File: config.mk
export PLATFORM = ihp-sg13g2
export DESIGN_NAME = phy_lane_scheduler_flat
export DESIGN_NICKNAME = d
export VERILOG_FILES = /design/src/rtl/phy_lane_scheduler_if.sv /design/src/rtl/phy_lane_scheduler.sv /design/src/flat_wrapper.sv
export SDC_FILE = /design/constraint.sdc
export NUM_CORES = 1
export LEC_CHECK = 0
export ABC_AREA = 0
export BUFFER_PORTS_ARGS = -buffer_cell sg13g2_buf_2
export CELL_PAD_IN_SITES_DETAIL_PLACEMENT = 1
export CELL_PAD_IN_SITES_GLOBAL_PLACEMENT = 2
export CORE_ASPECT_RATIO = 1.4
export CORE_UTILIZATION = 45
export CTS_CLUSTER_SIZE = 4
export DETAILED_ROUTE_END_ITERATION = 10
export PLACE_DENSITY_LB_ADDON = 0.1
export SETUP_SLACK_MARGIN = 0.1
export SYNTH_ARGS = -nofsm -noshare
export SYNTH_HDL_FRONTEND = slang
export SYNTH_SLANG_ARGS = --single-unit
File: constraint.sdc
create_clock -name clk -period 1.96 [get_ports clk]
set_input_delay 0.588 -clock clk [delete_from_list [all_inputs] [get_ports clk]]
set_output_delay 0.588 -clock clk [all_outputs]
set_load 0.05 [all_outputs]
File: src/rtl/phy_lane_scheduler_if.sv
// Lane-source / serializer-side signal bundle for phy_lane_scheduler.
// master = lane sources plus downstream ready; slave = the scheduler itself.
interface phy_lane_scheduler_if;
   logic [7:0] In0, In1, In2, In3;
   logic       valid0, valid1, valid2, valid3;
   logic       out_ready;
   logic       full0, full1, full2, full3;
   logic       overflow;
   logic [7:0] data_out;
   logic       k_out;
   logic       valid_out;
   logic [1:0] lane_id;
   logic       active;

   modport master (
      output In0, In1, In2, In3, valid0, valid1, valid2, valid3, out_ready,
      input  full0, full1, full2, full3, overflow, data_out, k_out, valid_out,
             lane_id, active
   );

   modport slave (
      input  In0, In1, In2, In3, valid0, valid1, valid2, valid3, out_ready,
      output full0, full1, full2, full3, overflow, data_out, k_out, valid_out,
             lane_id, active
   );
endinterface

File: src/rtl/phy_lane_scheduler.sv
// Four-lane byte scheduler into the PHY serializer: per-lane FIFOs, COM training
// burst after reset, then round-robin grant with IDLE fill on empty slots.
module phy_lane_scheduler #(
   parameter int         FIFO_DEPTH = 4,
   parameter int         COM_COUNT  = 4,
   parameter logic [7:0] COM_SYM    = 8'hBC,
   parameter logic [7:0] IDLE_SYM   = 8'h7C
) (
   input  logic                 clk,
   input  logic                 reset,
   phy_lane_scheduler_if.slave  bus
);

   localparam int AW = $clog2(FIFO_DEPTH);
   localparam int CW = $clog2(COM_COUNT + 1);

   typedef enum logic {TRAIN, RUN} state_t;

   logic [7:0]    lane_data [4];
   logic [3:0]    lane_valid;

   logic [7:0]    mem_q [4][FIFO_DEPTH];
   logic [AW-1:0] wr_ptr_q [4];
   logic [AW-1:0] rd_ptr_q [4];
   logic [AW:0]   cnt_q [4];
   logic [AW:0]   cnt_d [4];
   logic [3:0]    full, empty, push, pop;

   state_t        state_q, state_d;
   logic [CW-1:0] com_cnt_q, com_cnt_d;
   logic [1:0]    last_grant_q, last_grant_d;
   logic [7:0]    data_q, data_d;
   logic          k_q, k_d;
   logic          vout_q, vout_d;
   logic [1:0]    lane_q, lane_d;
   logic          active_q, active_d;
   logic          overflow_q, overflow_d;

   logic          grant_found;
   logic [1:0]    grant_lane;

   assign lane_data[0] = bus.In0;
   assign lane_data[1] = bus.In1;
   assign lane_data[2] = bus.In2;
   assign lane_data[3] = bus.In3;
   assign lane_valid   = {bus.valid3, bus.valid2, bus.valid1, bus.valid0};

   // Status comes from start-of-cycle counts, so a same-edge push is invisible
   // to arbitration and a same-edge pop never makes room for a write.
   always_comb begin
      for (int i = 0; i < 4; i++) begin
         full[i]  = (cnt_q[i] == (AW+1)'(FIFO_DEPTH));
         empty[i] = (cnt_q[i] == '0);
         push[i]  = lane_valid[i] & ~full[i];
      end
   end

   assign overflow_d = overflow_q | (|(lane_valid & full));

   always_comb begin
      logic [1:0] cand;
      grant_found = 1'b0;
      grant_lane  = 2'd0;
      cand        = 2'd0;
      for (int k = 1; k <= 4; k++) begin
         cand = last_grant_q + 2'(k);
         if (!grant_found && !empty[cand]) begin
            grant_found = 1'b1;
            grant_lane  = cand;
         end
      end
   end

   // NOTE: every output of this block gets a default first, so no path can infer a latch.
   always_comb begin
      state_d      = state_q;
      com_cnt_d    = com_cnt_q;
      last_grant_d = last_grant_q;
      data_d       = data_q;
      k_d          = k_q;
      vout_d       = vout_q;
      lane_d       = lane_q;
      active_d     = active_q;
      pop          = 4'b0000;

      case (state_q)
         TRAIN: begin
            if (bus.out_ready) begin
               data_d    = COM_SYM;
               k_d       = 1'b1;
               vout_d    = 1'b0;
               lane_d    = 2'd0;
               com_cnt_d = com_cnt_q + CW'(1);
               if (com_cnt_q == CW'(COM_COUNT - 1)) state_d = RUN;
            end
         end
         RUN: begin
            if (bus.out_ready) begin
               active_d = 1'b1;
               if (grant_found) begin
                  pop[grant_lane] = 1'b1;
                  data_d       = mem_q[grant_lane][rd_ptr_q[grant_lane]];
                  k_d          = 1'b0;
                  vout_d       = 1'b1;
                  lane_d       = grant_lane;
                  last_grant_d = grant_lane;
               end else begin
                  data_d = IDLE_SYM;
                  k_d    = 1'b1;
                  vout_d = 1'b0;
                  lane_d = 2'd0;
               end
            end
         end
         default: state_d = TRAIN;
      endcase
   end

   always_comb begin
      for (int i = 0; i < 4; i++) begin
         case ({push[i], pop[i]})
            2'b10:   cnt_d[i] = cnt_q[i] + (AW+1)'(1);
            2'b01:   cnt_d[i] = cnt_q[i] - (AW+1)'(1);
            default: cnt_d[i] = cnt_q[i];
         endcase
      end
   end

   // NOTE: state uses non-blocking assignments so every register samples pre-edge values.
   always_ff @(posedge clk or posedge reset) begin
      if (reset) begin
         state_q      <= TRAIN;
         com_cnt_q    <= '0;
         last_grant_q <= 2'd3;
         data_q       <= 8'h00;
         k_q          <= 1'b0;
         vout_q       <= 1'b0;
         lane_q       <= 2'd0;
         active_q     <= 1'b0;
         overflow_q   <= 1'b0;
         for (int i = 0; i < 4; i++) begin
            wr_ptr_q[i] <= '0;
            rd_ptr_q[i] <= '0;
            cnt_q[i]    <= '0;
         end
      end else begin
         state_q      <= state_d;
         com_cnt_q    <= com_cnt_d;
         last_grant_q <= last_grant_d;
         data_q       <= data_d;
         k_q          <= k_d;
         vout_q       <= vout_d;
         lane_q       <= lane_d;
         active_q     <= active_d;
         overflow_q   <= overflow_d;
         for (int i = 0; i < 4; i++) begin
            if (push[i]) wr_ptr_q[i] <= wr_ptr_q[i] + AW'(1);
            if (pop[i])  rd_ptr_q[i] <= rd_ptr_q[i] + AW'(1);
            cnt_q[i] <= cnt_d[i];
         end
      end
   end

   // NOTE: storage is left unreset; clearing the pointers and counts already empties every FIFO.
   always_ff @(posedge clk) begin
      for (int i = 0; i < 4; i++) begin
         if (push[i]) mem_q[i][wr_ptr_q[i]] <= lane_data[i];
      end
   end

   assign bus.data_out  = data_q;
   assign bus.k_out     = k_q;
   assign bus.valid_out = vout_q;
   assign bus.lane_id   = lane_q;
   assign bus.active    = active_q;
   assign bus.overflow  = overflow_q;
   assign bus.full0     = full[0];
   assign bus.full1     = full[1];
   assign bus.full2     = full[2];
   assign bus.full3     = full[3];

endmodule

File: src/flat_wrapper.sv
// flat-port wrapper written by rule: the top's interface ports become plain ports
module phy_lane_scheduler_flat 
#(
   parameter int         FIFO_DEPTH = 4,
   parameter int         COM_COUNT  = 4,
   parameter logic [7:0] COM_SYM    = 8'hBC,
   parameter logic [7:0] IDLE_SYM   = 8'h7C
)
  (clk, reset, bus_In0, bus_In1, bus_In2, bus_In3, bus_valid0, bus_valid1, bus_valid2, bus_valid3, bus_out_ready, bus_full0, bus_full1, bus_full2, bus_full3, bus_overflow, bus_data_out, bus_k_out, bus_valid_out, bus_lane_id, bus_active);
  phy_lane_scheduler_if bus_i ();
  input  logic clk;
  input  logic reset;
  input wire logic [$bits(bus_i.In0)-1:0] bus_In0;
  input wire logic [$bits(bus_i.In1)-1:0] bus_In1;
  input wire logic [$bits(bus_i.In2)-1:0] bus_In2;
  input wire logic [$bits(bus_i.In3)-1:0] bus_In3;
  input wire logic [$bits(bus_i.valid0)-1:0] bus_valid0;
  input wire logic [$bits(bus_i.valid1)-1:0] bus_valid1;
  input wire logic [$bits(bus_i.valid2)-1:0] bus_valid2;
  input wire logic [$bits(bus_i.valid3)-1:0] bus_valid3;
  input wire logic [$bits(bus_i.out_ready)-1:0] bus_out_ready;
  output wire logic [$bits(bus_i.full0)-1:0] bus_full0;
  output wire logic [$bits(bus_i.full1)-1:0] bus_full1;
  output wire logic [$bits(bus_i.full2)-1:0] bus_full2;
  output wire logic [$bits(bus_i.full3)-1:0] bus_full3;
  output wire logic [$bits(bus_i.overflow)-1:0] bus_overflow;
  output wire logic [$bits(bus_i.data_out)-1:0] bus_data_out;
  output wire logic [$bits(bus_i.k_out)-1:0] bus_k_out;
  output wire logic [$bits(bus_i.valid_out)-1:0] bus_valid_out;
  output wire logic [$bits(bus_i.lane_id)-1:0] bus_lane_id;
  output wire logic [$bits(bus_i.active)-1:0] bus_active;
  assign bus_i.In0 = bus_In0;
  assign bus_i.In1 = bus_In1;
  assign bus_i.In2 = bus_In2;
  assign bus_i.In3 = bus_In3;
  assign bus_i.valid0 = bus_valid0;
  assign bus_i.valid1 = bus_valid1;
  assign bus_i.valid2 = bus_valid2;
  assign bus_i.valid3 = bus_valid3;
  assign bus_i.out_ready = bus_out_ready;
  assign bus_full0 = bus_i.full0;
  assign bus_full1 = bus_i.full1;
  assign bus_full2 = bus_i.full2;
  assign bus_full3 = bus_i.full3;
  assign bus_overflow = bus_i.overflow;
  assign bus_data_out = bus_i.data_out;
  assign bus_k_out = bus_i.k_out;
  assign bus_valid_out = bus_i.valid_out;
  assign bus_lane_id = bus_i.lane_id;
  assign bus_active = bus_i.active;
  phy_lane_scheduler #(.FIFO_DEPTH(FIFO_DEPTH), .COM_COUNT(COM_COUNT), .COM_SYM(COM_SYM), .IDLE_SYM(IDLE_SYM)) u_core (.clk(clk), .reset(reset), .bus(bus_i));
endmodule
# ---- Word-level counts from Yosys, hierarchy flattened
# Memories as Yosys holds them, arrays and structs flattened.
# Cells that the tools add are included.
dict set report word_totals {
  regBits 48
  latchBits 0
  ram_bits 128
  romBits 0
  input_bits 39
  output_inout_bits 18
  wordCells 182
  memories 1
}
dict set report classes {
  add_sub_neg 20
  mul 0
  div_mod_pow 0
  n_lt_le_gt_ge 16
  eq_ne 15
  shifts 0
  muxes 66
  bitwise 17
  reduce_logical 26
}
# name words width read_ports rd_ports_with_merged_regs write_ports line
set mem_list {}
lappend mem_list {u_core.mem_q 4 32 1 0 4 phy_lane_scheduler.sv:22} ;# logic [7:0] mem_q [4][FIFO_DEPTH];
# cell n
set op_table {}
lappend op_table {{two-way mux 32 bit} 4}
lappend op_table {{two-way mux 8 bit} 9}
lappend op_table {{demux 8 bit (select 2 bit)} 4}
lappend op_table {{case mux 3 bit (2 select lines)} 4}
lappend op_table {{two-way mux 1 bit} 22}
lappend op_table {{adder 2 x 1 -> 2 bit (second input constant)} 9}
lappend op_table {{>= comparator 3 bit (second input constant)} 6}
lappend op_table {{two-way mux 2 bit} 9}
lappend op_table {{inverter 2 -> 3 bit} 6}
lappend op_table {{binary-select mux 8 bit (select 2 bit)} 1}
lappend op_table {{case mux 8 bit (2 select lines)} 1}
lappend op_table {{adder 3 x 1 -> 3 bit (second input constant)} 5}
lappend op_table {{< comparator 2 x 3 -> 1 bit (second input constant)} 5}
lappend op_table {{== test 3 bit (second input constant)} 4}
lappend op_table {{zero test 3 bit} 4}
lappend op_table {{< comparator 3 x 1 -> 1 bit (second input constant)} 4}
lappend op_table {{two-way mux 4 bit} 3}
lappend op_table {{subtractor 3 x 1 -> 3 bit (second input constant)} 4}
lappend op_table {{binary-select mux 1 bit (select 2 bit)} 4}
lappend op_table {{== test 2 x 1 -> 1 bit (second input constant)} 4}
lappend op_table {{== test 2 bit (second input constant)} 4}
lappend op_table {{logical AND 1 bit} 8}
lappend op_table {{nonzero test 2 bit} 4}
lappend op_table {{AND reduction 2 bit} 3}
lappend op_table {{other kinds (15)} 29}

# ---- Longest topological paths before layout
# Gate-level depths: netlist of the first run.
dict set report depth {
  word_depth 23
  ltp_mapped 12
  mapped_depth_nobuf 8
}

# ---- Least setup slack after synthesis of the first run
# OpenSTA, ideal clock, no wires.
dict set report synth_path {
  path_kind {register -> register}
  startpoint {reg u_core.cnt_q[5] (netlist bit)}
  endpoint {mem u_core.mem_q[2][16] (netlist bit)}
  setup_ps 122
  arrival_ps 1553
  required_time_ps 1838
  path_slack_ps 286
  stages_incl_launch_ff 9
  n_path_buf 2
  period_less_slack_ps 1674
  path_cell_list {dfrbpq_1 -> inv_1 -> nor3_1 -> nor2b_1 -> buf_1 -> nand2_1 -> or2_1 -> buf_1 -> mux2_1}
}
# element line
set synth_rtl {}
lappend synth_rtl {{start: declaration} phy_lane_scheduler.sv:25} ;# logic [AW:0] cnt_q [4];
lappend synth_rtl {{start signal: indexed assignment} phy_lane_scheduler.sv:159} ;# cnt_q[i] <= cnt_d[i];
lappend synth_rtl {{end: declaration} phy_lane_scheduler.sv:22}

# ---- Worst setup path after layout of the first run
dict set report layout_path {
  startpoint {reg u_core.cnt_q[9] (netlist bit)}
  endpoint {reg u_core.data_q[7] (netlist: u_core.bus.data_out[7])}
}
dict set report layout_via {
  elab_chain_cells 23
}
# element line
set layout_rtl {}
lappend layout_rtl {{zero test 3 bit (*)} phy_lane_scheduler.sv:53} ;# empty[i] = (cnt_q[i] == '0);
lappend layout_rtl {{binary-select mux 1 bit (select 2 bit)} phy_lane_scheduler.sv:67} ;# if (!grant_found && !empty[cand]) begin
lappend layout_rtl {{two-way mux 1 bit (not written as such)} phy_lane_scheduler.sv:67}
lappend layout_rtl {{zero test 1 bit} phy_lane_scheduler.sv:67}
lappend layout_rtl {{logical AND 1 bit} phy_lane_scheduler.sv:67}
lappend layout_rtl {{two-way mux 1 bit} phy_lane_scheduler.sv:67}
lappend layout_rtl {{zero test 1 bit} phy_lane_scheduler.sv:67}
lappend layout_rtl {{logical AND 1 bit} phy_lane_scheduler.sv:67}
lappend layout_rtl {{[5 not listed]} --}
lappend layout_rtl {{binary-select mux 2 bit (select 2 bit)} phy_lane_scheduler.sv:102} ;# data_d = mem_q[grant_lane][rd_ptr_q[grant_lane]];
lappend layout_rtl {{two-way mux 2 bit (not written as such) (2 in series)} phy_lane_scheduler.sv:102}
lappend layout_rtl {{inverter 2 -> 3 bit (not written as such)} phy_lane_scheduler.sv:102}
lappend layout_rtl {{binary-select mux 8 bit (select 2 bit)} phy_lane_scheduler.sv:102}
lappend layout_rtl {{two-way mux 8 bit (not written as such) (2 in series)} phy_lane_scheduler.sv:102}
lappend layout_rtl {{two-way mux 8 bit (*)} phy_lane_scheduler.sv:100} ;# if (grant_found) begin
lappend layout_rtl {{two-way mux 8 bit (*)} phy_lane_scheduler.sv:98} ;# if (bus.out_ready) begin
lappend layout_rtl {{case mux 8 bit (2 select lines) (*)} phy_lane_scheduler.sv:86} ;# case (state_q)
lappend layout_rtl {{end signal: assignment} phy_lane_scheduler.sv:150} ;# data_q <= data_d;
lappend layout_rtl {{end: declaration} phy_lane_scheduler.sv:32} ;# logic [7:0] data_q, data_d;
# Mark *: on every way between the ends. The rest lies on a longest branch, timed or not. The select of a mux whose other input is x is not followed.
# A chain may end at the register's enable or synchronous reset.

==> results of run 1 <==
## cells by family after synthesis
logic type | count (synthesis)
AOI/OAI and AO/OA | 30
xor gates and xnor gates | 31
buffers and inverters | 65
DFF | 176
muxes | 179
other | 1
and+or+nand+nor | 119
## timing repair
action,in CTS,in global routing
gates cloned,0,0
endpoints found under the setup margin,3,14
resized for setup,0,13
pin swaps,2,1
setup buffers,4,1
## routing by layer
layer   part of all wire (%)  global-route usage, %  up-vias  wire length (µm)
Metal3                    40                   12.6       75             12400
Metal5                     0                      0        -                 0
Metal1                     -                      -     2702                 -
Metal4                   2.5                  0.227        0               778
Metal2                    58                   24.1     2491             17800
## worst max-delay path: stages (launching register included)
cell and delay [ps]:
dfrbpq_1 230, nor3_2 200, buf_1 120, a22oi_1 80, a21oi_1 150, buf_2 180
buf_4 190, mux4_1 170, mux4_1 210, nand2_1 70, a21oi_1 60
## stage by stage
stage          power (mW)  hold slack, ps
2_1_floorplan        13.1             256
3_3_place_gp         14.1             270
3_5_place_dp         14.4             273
4_1_cts              18.0             280
5_1_grt              18.8             293
6_report             18.0             278
## synthesized netlist by cell type (all sizes together)
cell type,n,area (µm²)
mux4,36,1370
nand4,4,43.5
nand2,17,127
dfrbpq,176,8620
a21o,3,38.1
a22oi,5,54.2
tiehi,1,7.26
xor2,7,102
o21ai,14,127
nor4,2,21.8
nand3b,2,25.4
xnor2,24,348
nand3,16,145
mux2,143,2600
nand2b,14,127
inv,19,103
and2,8,72.6
nor2,21,152
buf,46,577
or3,3,38.1
nor3,22,250
nor2b,4,36.3
a21oi,8,72.6
or2,4,36.3
and4,2,29.0
## registers in the layout, summed over array words and instances (netlist names)
signal and count:
u_core.mem_q 128, u_core.cnt_q 12, u_core.bus.data_out 8, u_core.rd_ptr_q 8, u_core.wr_ptr_q 8, u_core.com_cnt_q 3, u_core.bus.lane_id 2, u_core.last_grant_q 2
u_core.bus.active 1, u_core.bus.k_out 1, u_core.bus.overflow 1, u_core.bus.valid_out 1, u_core.state_q 1
## worst max-delay path by stage
stage	startpoint	end	slack [ps]	cells after the start
floorplan	u_core.cnt_q[5]	u_core.mem_q[2][16]	290	8
global placement	u_core.cnt_q[2]	u_core.bus.data_out[6]	120	9
detailed placement	u_core.cnt_q[10]	u_core.cnt_q[8]	50	9
CTS	u_core.cnt_q[2]	u_core.bus.data_out[3]	100	9
global route	u_core.cnt_q[7]	u_core.bus.data_out[0]	100	10
finish	u_core.cnt_q[9]	u_core.bus.data_out[7]	180	10
## where the power goes
| part | switching, mW | internal (mW) |
|---|---|---|
| clock | 1.19 | 2.45 |
| combinational | 2.57 | 3.71 |
| sequential | 0.808 | 7.30 |
## cell type report
type / instances / area (µm²) / area share (%)
Sequential cell: 176 / 8620 / 47.5
Clock inverter: 16 / 87.1 / 0.480
Clock buffer: 49 / 1500 / 8.29
Tie cell: 128 / 929 / 5.12
Timing Repair Buffer: 117 / 1080 / 5.95
Inverter: 19 / 103 / 0.570
Multi-Input combinational cell: 359 / 5830 / 32.1
## placed cells by master, fill, tap and decap left out, types with 5 or more instances in the layout
master and instances:
buf_8 35, buf_1 30, nand3_1 16, dfrbpq_1 176, a21oi_1 8, mux2_1 142, o21ai_1 14, tiehi 128
nor3_1 14, nand2b_1 14, xor2_1 7, nor2_1 21, xnor2_1 24, and2_1 8, buf_4 8, a22oi_1 5
buf_2 77, mux4_1 36, nor3_2 8, nand2_1 16, buf_16 16, inv_1 35
==> impl_results.md, run 1 <==
- Type of the worst min-delay path: reg2reg
- Num ports: between 50 and 60
- # rows: 57
- Placed Area: ~0.016 mm²
- Largest net degree at the start of global routing: 17
- DRT iter0 DRCs: 275
- Worst hold path cell count: 1
- CTS Buf Count: approximately 50
- Vias in the first global route: about 5700
- Post-synthesis register bit count: 176
- Post-CTS Hold Fix Bufs: 0
- Slew headroom: 77.0%
- Yosys Warn Count: 1
- Die Ht: 252 µm
- Outcome: complete, but fails checks
- Placed cell count: 794
- Clock latency on the worst-skew pair: 370 ps
- IO Port Bufs: 56
- Syn_area_per_cell: 25.2 µm²
- Pins over their slew limit: 0
- R2R setup slack: about 180 ps
- First-pass GRT wire length: 45700 µm
- Detail Route Antenna Nets: 0
- Fin cells: 864
- Die area: 0.0479 mm²
- Worst EP required: 2210 ps
- CTS root buffer: buf_8
- Gpl congestion: 0.496
- Wire per inst: 35.8 µm
- Compound-Gate Fraction of Synth Area: 1.93%
- Post-placement setup slack: 50.9 ps
- Initial Utilization: 45.4%
- Worst-path clk slew: 30 ps
- Total grt overflow: 0
- R2R Path Start: u_core.cnt_q[9]
- Critical path capture point type: flip-flop
- Tap cells: 0
- Crit Reg-Reg Endpoint: u_core.bus.data_out[7]
- Violated checks: max-fanout violations
- Post-Route WL: between 30000 and 40000 µm
- R2R depth: 10
- All-Layer GR Usage: 8.89%
- Core area: 0.0333 mm²
- Layout cell share with drive strength beyond 1: 17.1%
- Sequential area share after synthesis: a little under three fifths
- # setup viols final: 0
- CP Max Fanout: 7
- XOR/XNOR Fraction of Synth Area: 2.98%
- Fin. Hold Viols: 0
- H-tree Lvls: 5
- Crit path DAT: between 2000 and 2500 ps
- FILL cells: between 1500 and 2000
- Main combinational cell family by area after synthesis: multiplexers
- Max Clk Rate: 561 MHz
- Antenna violations before repair: 0
- Mux cell area share after synthesis: 26.2%
- Clock Skew: a little under 8 ps
- Simple-gate area share of the yosys netlist: 7.31%
- Hold endpoint: u_core.com_cnt_q[2]
- Post-Syn Area: 0.0151 mm²
- DRC Markers: 0
- PD cells: around 1000 mW/mm²
- Design Area, Final: 0.0182 mm²
- Nets: between 800 and 900
- Critical hold path startpoint: u_core.com_cnt_q[2]
- Die W: between 150 and 200 µm
- Synth-to-layout area growth: 20.0%
- RSZ-0062 raised after global routing: yes
- Crit path time final: 1780 ps
- CTS sink cnt: 176
- Max_cap viols: 0
- Setup Crit Path Kind: reg2reg
- Worst Setup Start Kind: flip-flop
- Layout Utilization: 54.5%
- Setup TNS Final: 0 ps
- Worst setup margin: 179 ps
- Pre-antenna DRT Iters: 4
- CTS tree: done
- Hpwl dp: 22500 µm
- Mapped Cells: ~600
- DR vias: 5268
- Routed vias/inst: 6.10
- Tightest Pin Transition: 577 ps
- Period utilization: between 90 and 100%
- Worst IR Drop VDD: 8.99 mV
- Diodes inserted: 0
- Max-fanout violation count: 1
- LEAKAGE: 1010 nW
- Library cells used by synthesis: 32
- Worst-case clock buffer depth: 3
No activity file was read; power rests on OpenSTA's default activity.
==> inputs of run 2 (changes only) <==
Settings changed: RECOVER_POWER set to 50.
==> impl_results.md, run 2 (synthesis results as in run 1) <==
- Worst-path clk slew: 30 ps (about the same)
- DRT iter0 DRCs: 256 (was 275)
- Commonest cells after routing, fill and taps aside: dfrbpq_1, mux2_1, tiehi (unchanged)
- Max_cap viols: 0 (unchanged)
- Nets: 889 (unchanged)
- Max Clk Rate: 553 MHz (was 561 MHz)
- Violated checks: max-fanout violations (unchanged)
- R2R depth: 10 (unchanged)
- Logic pwr share: 34.7% (was 34.8%)
- Diodes inserted: 0 (unchanged)
- P_sw: 4.57 mW (about the same)
- Setup TNS Final: 0 ps (unchanged)
- Critical path capture point type: output pin (was flip-flop)
- Period utilization: 92.3% (was 90.9%)
- Worst setup margin: 151 ps (was 179 ps)
- Layout cell share with drive strength beyond 1: 14.1% (was 17.1%)
- Die area: 0.0479 mm² (unchanged)
- Slew headroom: 77.2% (was 77.0%)
- Antenna violations before repair: 0 (unchanged)
- Fin cells: 864 (unchanged)
- Clock Skew: 7.66 ps (was 7.70 ps)
- Worst hold path cell count: 1 (unchanged)
- Hpwl dp: 22500 µm (unchanged)
- Tightest Pin Transition: 573 ps (was 577 ps)
- # setup viols final: 0 (unchanged)
- Worst Setup Start Kind: flip-flop (unchanged)
- Largest net degree at the start of global routing: 17 (unchanged)
- Max-fanout violation count: 1 (unchanged)
- Wire per inst: 35.9 µm (was 35.8 µm)
- Design Area, Final: 0.0181 mm² (was 0.0182 mm²)
- CTS tree: done (unchanged)
- DRC Markers: 0 (unchanged)
- Core area: 0.0333 mm² (unchanged)
- PD cells: 995 mW/mm² (was 993 mW/mm²)
- LEAKAGE: 1010 nW (about the same)
- FILL cells: 1972 (was 1966)
- Post-placement setup slack: 50.9 ps (unchanged)
- Total grt overflow: 0 (unchanged)
- Number of flip-flops in the largest register: 128 (unchanged)
- Worst IR Drop VDD: 8.98 mV (was 8.99 mV)
- Detail Route Antenna Nets: 0 (unchanged)
- Crit path time final: 1810 ps (was 1780 ps)
- H-tree Lvls: 5 (unchanged)
- Clock latency on the worst-skew pair: 370 ps (about the same)
- Post-Route WL: 31000 µm (about the same)
- CTS Buf Count: 49 (unchanged)
- CTS sink cnt: 176 (unchanged)
- Pre-antenna DRT Iters: 4 (unchanged)
- DR vias: 5255 (was 5268)
- WHS: 278 ps (about the same)
- Clock network fraction of design power: 20.2% (about the same)
- Pins over their slew limit: 0 (unchanged)
- Fin. Hold Viols: 0 (unchanged)
- CP Max Fanout: 7 (unchanged)
- Worst EP required: 1370 ps (was 2210 ps)
- Worst-case clock buffer depth: 3 (unchanged)
- Total power: 18.0 mW (about the same)
- Vias in the first global route: 5740 (unchanged)
- Outcome: complete, but fails checks (unchanged)
- Sequential share of power: 45.0% (about the same)
- IO Port Bufs: 56 (unchanged)
- First-pass GRT wire length: 45700 µm (unchanged)
- Internal power: 13.4 mW (was 13.5 mW)
- CTS root buffer: buf_8 (unchanged)
- Initial Utilization: 45.4% (unchanged)
- Most common cell after layout, fill and taps aside: dfrbpq_1 (unchanged)
- Die Ht: 252 µm (unchanged)
- Sw frac: 25.4% (was 25.3%)
- All-Layer GR Usage: 8.89% (unchanged)
- Tap cells: 0 (unchanged)
- Num ports: 57 (unchanged)
- Crit path DAT: 1220 ps (was 2030 ps)
- # rows: 57 (unchanged)
- Setup Crit Path Kind: reg2out (was reg2reg)
- Routed vias/inst: 6.08 (was 6.10)
- Type of the worst min-delay path: reg2reg (unchanged)
- RSZ-0062 raised after global routing: yes (unchanged)
- Layout Utilization: 54.3% (was 54.5%)
- Gpl congestion: 0.496 (unchanged)
- Placed cell count: 794 (unchanged)
- Placed Area: 0.0165 mm² (unchanged)
- Synth-to-layout area growth: 19.6% (was 20.0%)
- Die W: 190 µm (unchanged)
[run 2: cell type report]
type	count	area, µm²	share of cell area (%)
sequential	176	8620	47.7
timing repair buffer	117	1020	5.64
inverter	19	103	0.572
clock buffer	49	1500	8.32
multi-input combinational	359	5820	32.2
clock inverter	16	87.1	0.482
tie	128	929	5.14
[run 2: repair_timing]
action | 4_1_cts | 5_1_grt
resized for setup | 0 | 13
pin swaps | 2 | 1
setup buffers | 4 | 1
endpoints found under the setup margin | 3 | 14
hold buffers | 0 | 0
[run 2: worst paths after layout]
path                                      from                      to  slack, ps
max                            u_core.cnt_q[6]               bus_full1        150
min                        u_core.com_cnt_q[2]     u_core.com_cnt_q[2]        280
max reg2reg                    u_core.cnt_q[9]  u_core.bus.data_out[7]        170
min reg2reg                u_core.com_cnt_q[2]     u_core.com_cnt_q[2]        280
max in group asynchronous                reset  u_core.bus.data_out[2]        810
min in group asynchronous                reset  u_core.bus.data_out[7]        510
[run 2: routing by layer]
layer   up-vias  routed length [µm]  global-route usage, %
Metal4        0                 794                  0.227
Metal3       66               12400                   12.6
Metal2     2488               17800                   24.1
Metal5        -                   0                      0
Metal1     2701                   -                      -
[run 2: power by group through the flow]
stage	logic, mW	clock network, mW	registers [mW]
after floorplan	5.20	0	7.93
after global placement	6.08	0	8.07
after detailed placement	6.22	0	8.15
after CTS	6.26	3.67	8.12
after global routing	6.71	3.84	8.25
final	6.25	3.64	8.10
[run 2: critical path, stage by stage, from the launching register on]
cell	delay (ps)
dfrbpq_1	190
buf_1	140
nor3_1	290
buf_2	230
==> inputs of run 3 (changes only) <==
--- a/config.mk
+++ b/config.mk
@@ -7,3 +7,3 @@
 export LEC_CHECK = 0
-export ABC_AREA = 0
+export ABC_AREA = 1
 export BUFFER_PORTS_ARGS = -buffer_cell sg13g2_buf_2
@@ -12,3 +12,3 @@
 export CORE_ASPECT_RATIO = 1.4
-export CORE_UTILIZATION = 45
+export CORE_UTILIZATION = 40
 export CTS_CLUSTER_SIZE = 4
--- a/constraint.sdc
+++ b/constraint.sdc
@@ -3,2 +3,2 @@
 set_output_delay 0.588 -clock clk [all_outputs]
-set_load 0.05 [all_outputs]
+set_load 0.02 [all_outputs]
==> impl_results.md, run 3 <==
- Outcome: complete, but fails checks (unchanged)
- Violated checks: max-fanout violations (unchanged)
- Total grt overflow: 0 (unchanged)
- Initial Utilization: 40.8% (was 45.4%)
- Post-Route WL: 35000 µm (was 31000 µm)
- Footprint of the multi-input gates: 0.00569 mm² (was 0.00582 mm²)
- Yosys Warn Count: 1 (unchanged)
- Clock latency on the worst-skew pair: 380 ps (was 370 ps)
- Period utilization: 98.2% (was 92.3%)
- Max Clk Rate: 519 MHz (was 553 MHz)
- Die Ht: 266 µm (was 252 µm)
- Mapped Cells: 942 (was 601)
- Top post-synthesis cells by area: dfrbpq_1, nand2_1, o21ai_1 (was dfrbpq_1, mux2_1, mux4_1)
- Gpl congestion: 0.478 (was 0.496)
- Largest net degree at the start of global routing: 17 (unchanged)
- IO Port Bufs: 56 (unchanged)
- Num ports: 57 (unchanged)
- Fin. Hold Viols: 0 (unchanged)
- Routed vias/inst: 5.56 (was 6.08)
- Crit path DAT: 2180 ps (was 1220 ps)
- CTS Buf Count: 49 (unchanged)
- Number of flip-flops in the largest register: 128 (unchanged)
- Wire length on Metal2: 21000 µm (was 17800 µm)
- Metal3 routed WL: 12800 µm (was 12400 µm)
- Vias in the first global route: 7579 (was 5740)
- Commonest cells after routing, fill and taps aside: nand2_1, dfrbpq_1, o21ai_1 (was dfrbpq_1, mux2_1, tiehi)
- Nets: 1305 (was 889)
- Critical path capture point type: flip-flop (was output pin)
- DR vias: 7122 (was 5255)
- Library cells used by synthesis: 29 (was 32)
- Pre-antenna DRT Iters: 4 (unchanged)
- Synth area leader: dfrbpq_1 (unchanged)
- FILL cells: 2574 (was 1972)
- Metal4 WL: 1170 µm (was 794 µm)
- Post-placement setup slack: -87.5 ps (was 50.9 ps)
- FF/Latch Area: 0.00863 mm² (was 0.00862 mm²)
- Yosys top cell area share: 56.8% (was 57.0%)
- RSZ-0062 raised after global routing: yes (unchanged)
- Max_cap viols: 0 (unchanged)
- CTS sink cnt: 176 (unchanged)
- Post-synthesis register bit count: 176 (unchanged)
- Diodes inserted: 0 (unchanged)
- Hpwl dp: 27600 µm (was 22500 µm)
- Most frequent cell after synthesis: nand2_1 (was dfrbpq_1)
- All-Layer GR Usage: 9.00% (was 8.89%)
- First-pass GRT wire length: 52900 µm (was 45700 µm)
- Most used DFF post-synth: dfrbpq_1 (unchanged)
- Slew headroom: 84.9% (was 77.2%)
- CTS root buffer: buf_8 (unchanged)
- Top sig layer: Metal4 (unchanged)
- Max-fanout violation count: 1 (unchanged)
- Type of the worst min-delay path: reg2reg (unchanged)
- Antenna violations before repair: 0 (unchanged)
- Clock Skew: 5.20 ps (was 7.66 ps)
- H-tree Lvls: 5 (unchanged)
- Layout cell share with drive strength beyond 1: 17.1% (was 14.1%)
- Worst setup margin: 34.3 ps (was 151 ps)
- # setup viols final: 0 (unchanged)
- Worst Setup Start Kind: flip-flop (unchanged)
- DRC Markers: 0 (unchanged)
- Worst-case clock buffer depth: 3 (unchanged)
- Wire per inst: 27.3 µm (was 35.9 µm)
- Worst EP required: 2220 ps (was 1370 ps)
- Die W: 200 µm (was 190 µm)
- Detail Route Antenna Nets: 0 (unchanged)
- # rows: 60 (was 57)
- Pins over their slew limit: 0 (unchanged)
- Post-CTS Hold Fix Bufs: 0 (unchanged)
- Synth-to-layout area growth: 26.5% (was 19.6%)
- List of most frequent post-synthesis cells: nand2_1, dfrbpq_1, o21ai_1 (was dfrbpq_1, mux2_1, mux4_1)
- Syn_area_per_cell: 16.1 µm² (was 25.2 µm²)
- Worst-path clk slew: 30 ps (about the same)
- Tap cells: 0 (unchanged)
- Die area: 0.0530 mm² (was 0.0479 mm²)
- Tightest Pin Transition: 379 ps (was 573 ps)
- CP Max Fanout: 8 (was 7)
- Post-Syn Area: 0.0152 mm² (was 0.0151 mm²)
- Sequential area share after synthesis: 56.8% (was 57.0%)
- Most common cell after layout, fill and taps aside: nand2_1 (was dfrbpq_1)
- DRT iter0 DRCs: 330 (was 256)
- Core area: 0.0372 mm² (was 0.0333 mm²)
- CTS tree: done (unchanged)
- WHS: 278 ps (about the same)
- Setup TNS Final: 0 ps (unchanged)
- Setup Crit Path Kind: reg2reg (was reg2out)
- Crit path time final: 1930 ps (was 1810 ps)
-- run 3: final timing paths --
check / start / end / slack (ps) / depth (start not counted)
max: u_core.cnt_q[3] / u_core.bus.data_out[2] / 30 / 18
min in group asynchronous: reset / u_core.cnt_q[10] / 540 / 2
min: u_core.bus.active / u_core.bus.active / 280 / 1
min reg2reg: u_core.bus.active / u_core.bus.active / 280 / 1
max reg2reg: u_core.cnt_q[3] / u_core.bus.data_out[2] / 30 / 18
max in group asynchronous: reset / u_core.bus.data_out[0] / 780 / 4
-- run 3: what timing repair did --
item	CTS	global route
setup buffers	20	18
hold endpoints to repair	0	0
resized for setup	31	41
pin swaps	29	32
setup endpoints to repair	17	23
-- run 3: cell families after synthesis --
| family | Yosys count | synth area share (%) |
|---|---|---|
| other | 1 | 0.0478 |
| xor gates and xnor gates | 24 | 2.29 |
| DFF | 176 | 56.8 |
| and+or+nand+nor | 402 | 21.4 |
| AOI/OAI and AO/OA | 205 | 13.0 |
| buffers and inverters | 134 | 6.50 |
-- run 3: stage by stage --
step	std cells	util (%)	instance area, µm²
after floorplan	1069	-	16100
after global placement	1177	46.0	17100
after detailed placement	1177	46.0	17100
after CTS	1262	51.0	19000
after global routing	1280	51.6	19200
final	1280	51.6	19200
-- run 3: final cells by class --
cell class,count,area share [%]
clock buffer,49,7.83
clock inverter,16,0.453
inverter,86,2.65
multi-input combinational,631,29.6
sequential,176,44.9
tie,128,4.84
timing repair buffer,194,9.68
-- run 3: worst max-delay path, cell delays in order (launching register included) --
cell and delay, ps:
dfrbpq_2 180, nor2_2 90, nand3_1 160, nand3_1 100, nand2_2 70, nor2_2 100
nand3_1 130, nand2_2 50, nand2_2 120, nor2_2 130, buf_8 120, buf_1 90
buf_8 80, a22oi_1 100, nand3_1 70, nand3_1 80, nand2_1 50, nor2b_2 40
nor2_2 40
-- run 3: routing by layer --
metal | GRT usage, % | vias up
Metal2 | 25.2 | 3252
Metal4 | 0.315 | 0
Metal5 | 0 | -
Metal1 | - | 3786
Metal3 | 11.9 | 84
Power of run 3 is left out: the tool's default activity adds up to more than one toggle a clock period on the data nets, which glitch-free logic cannot reach.
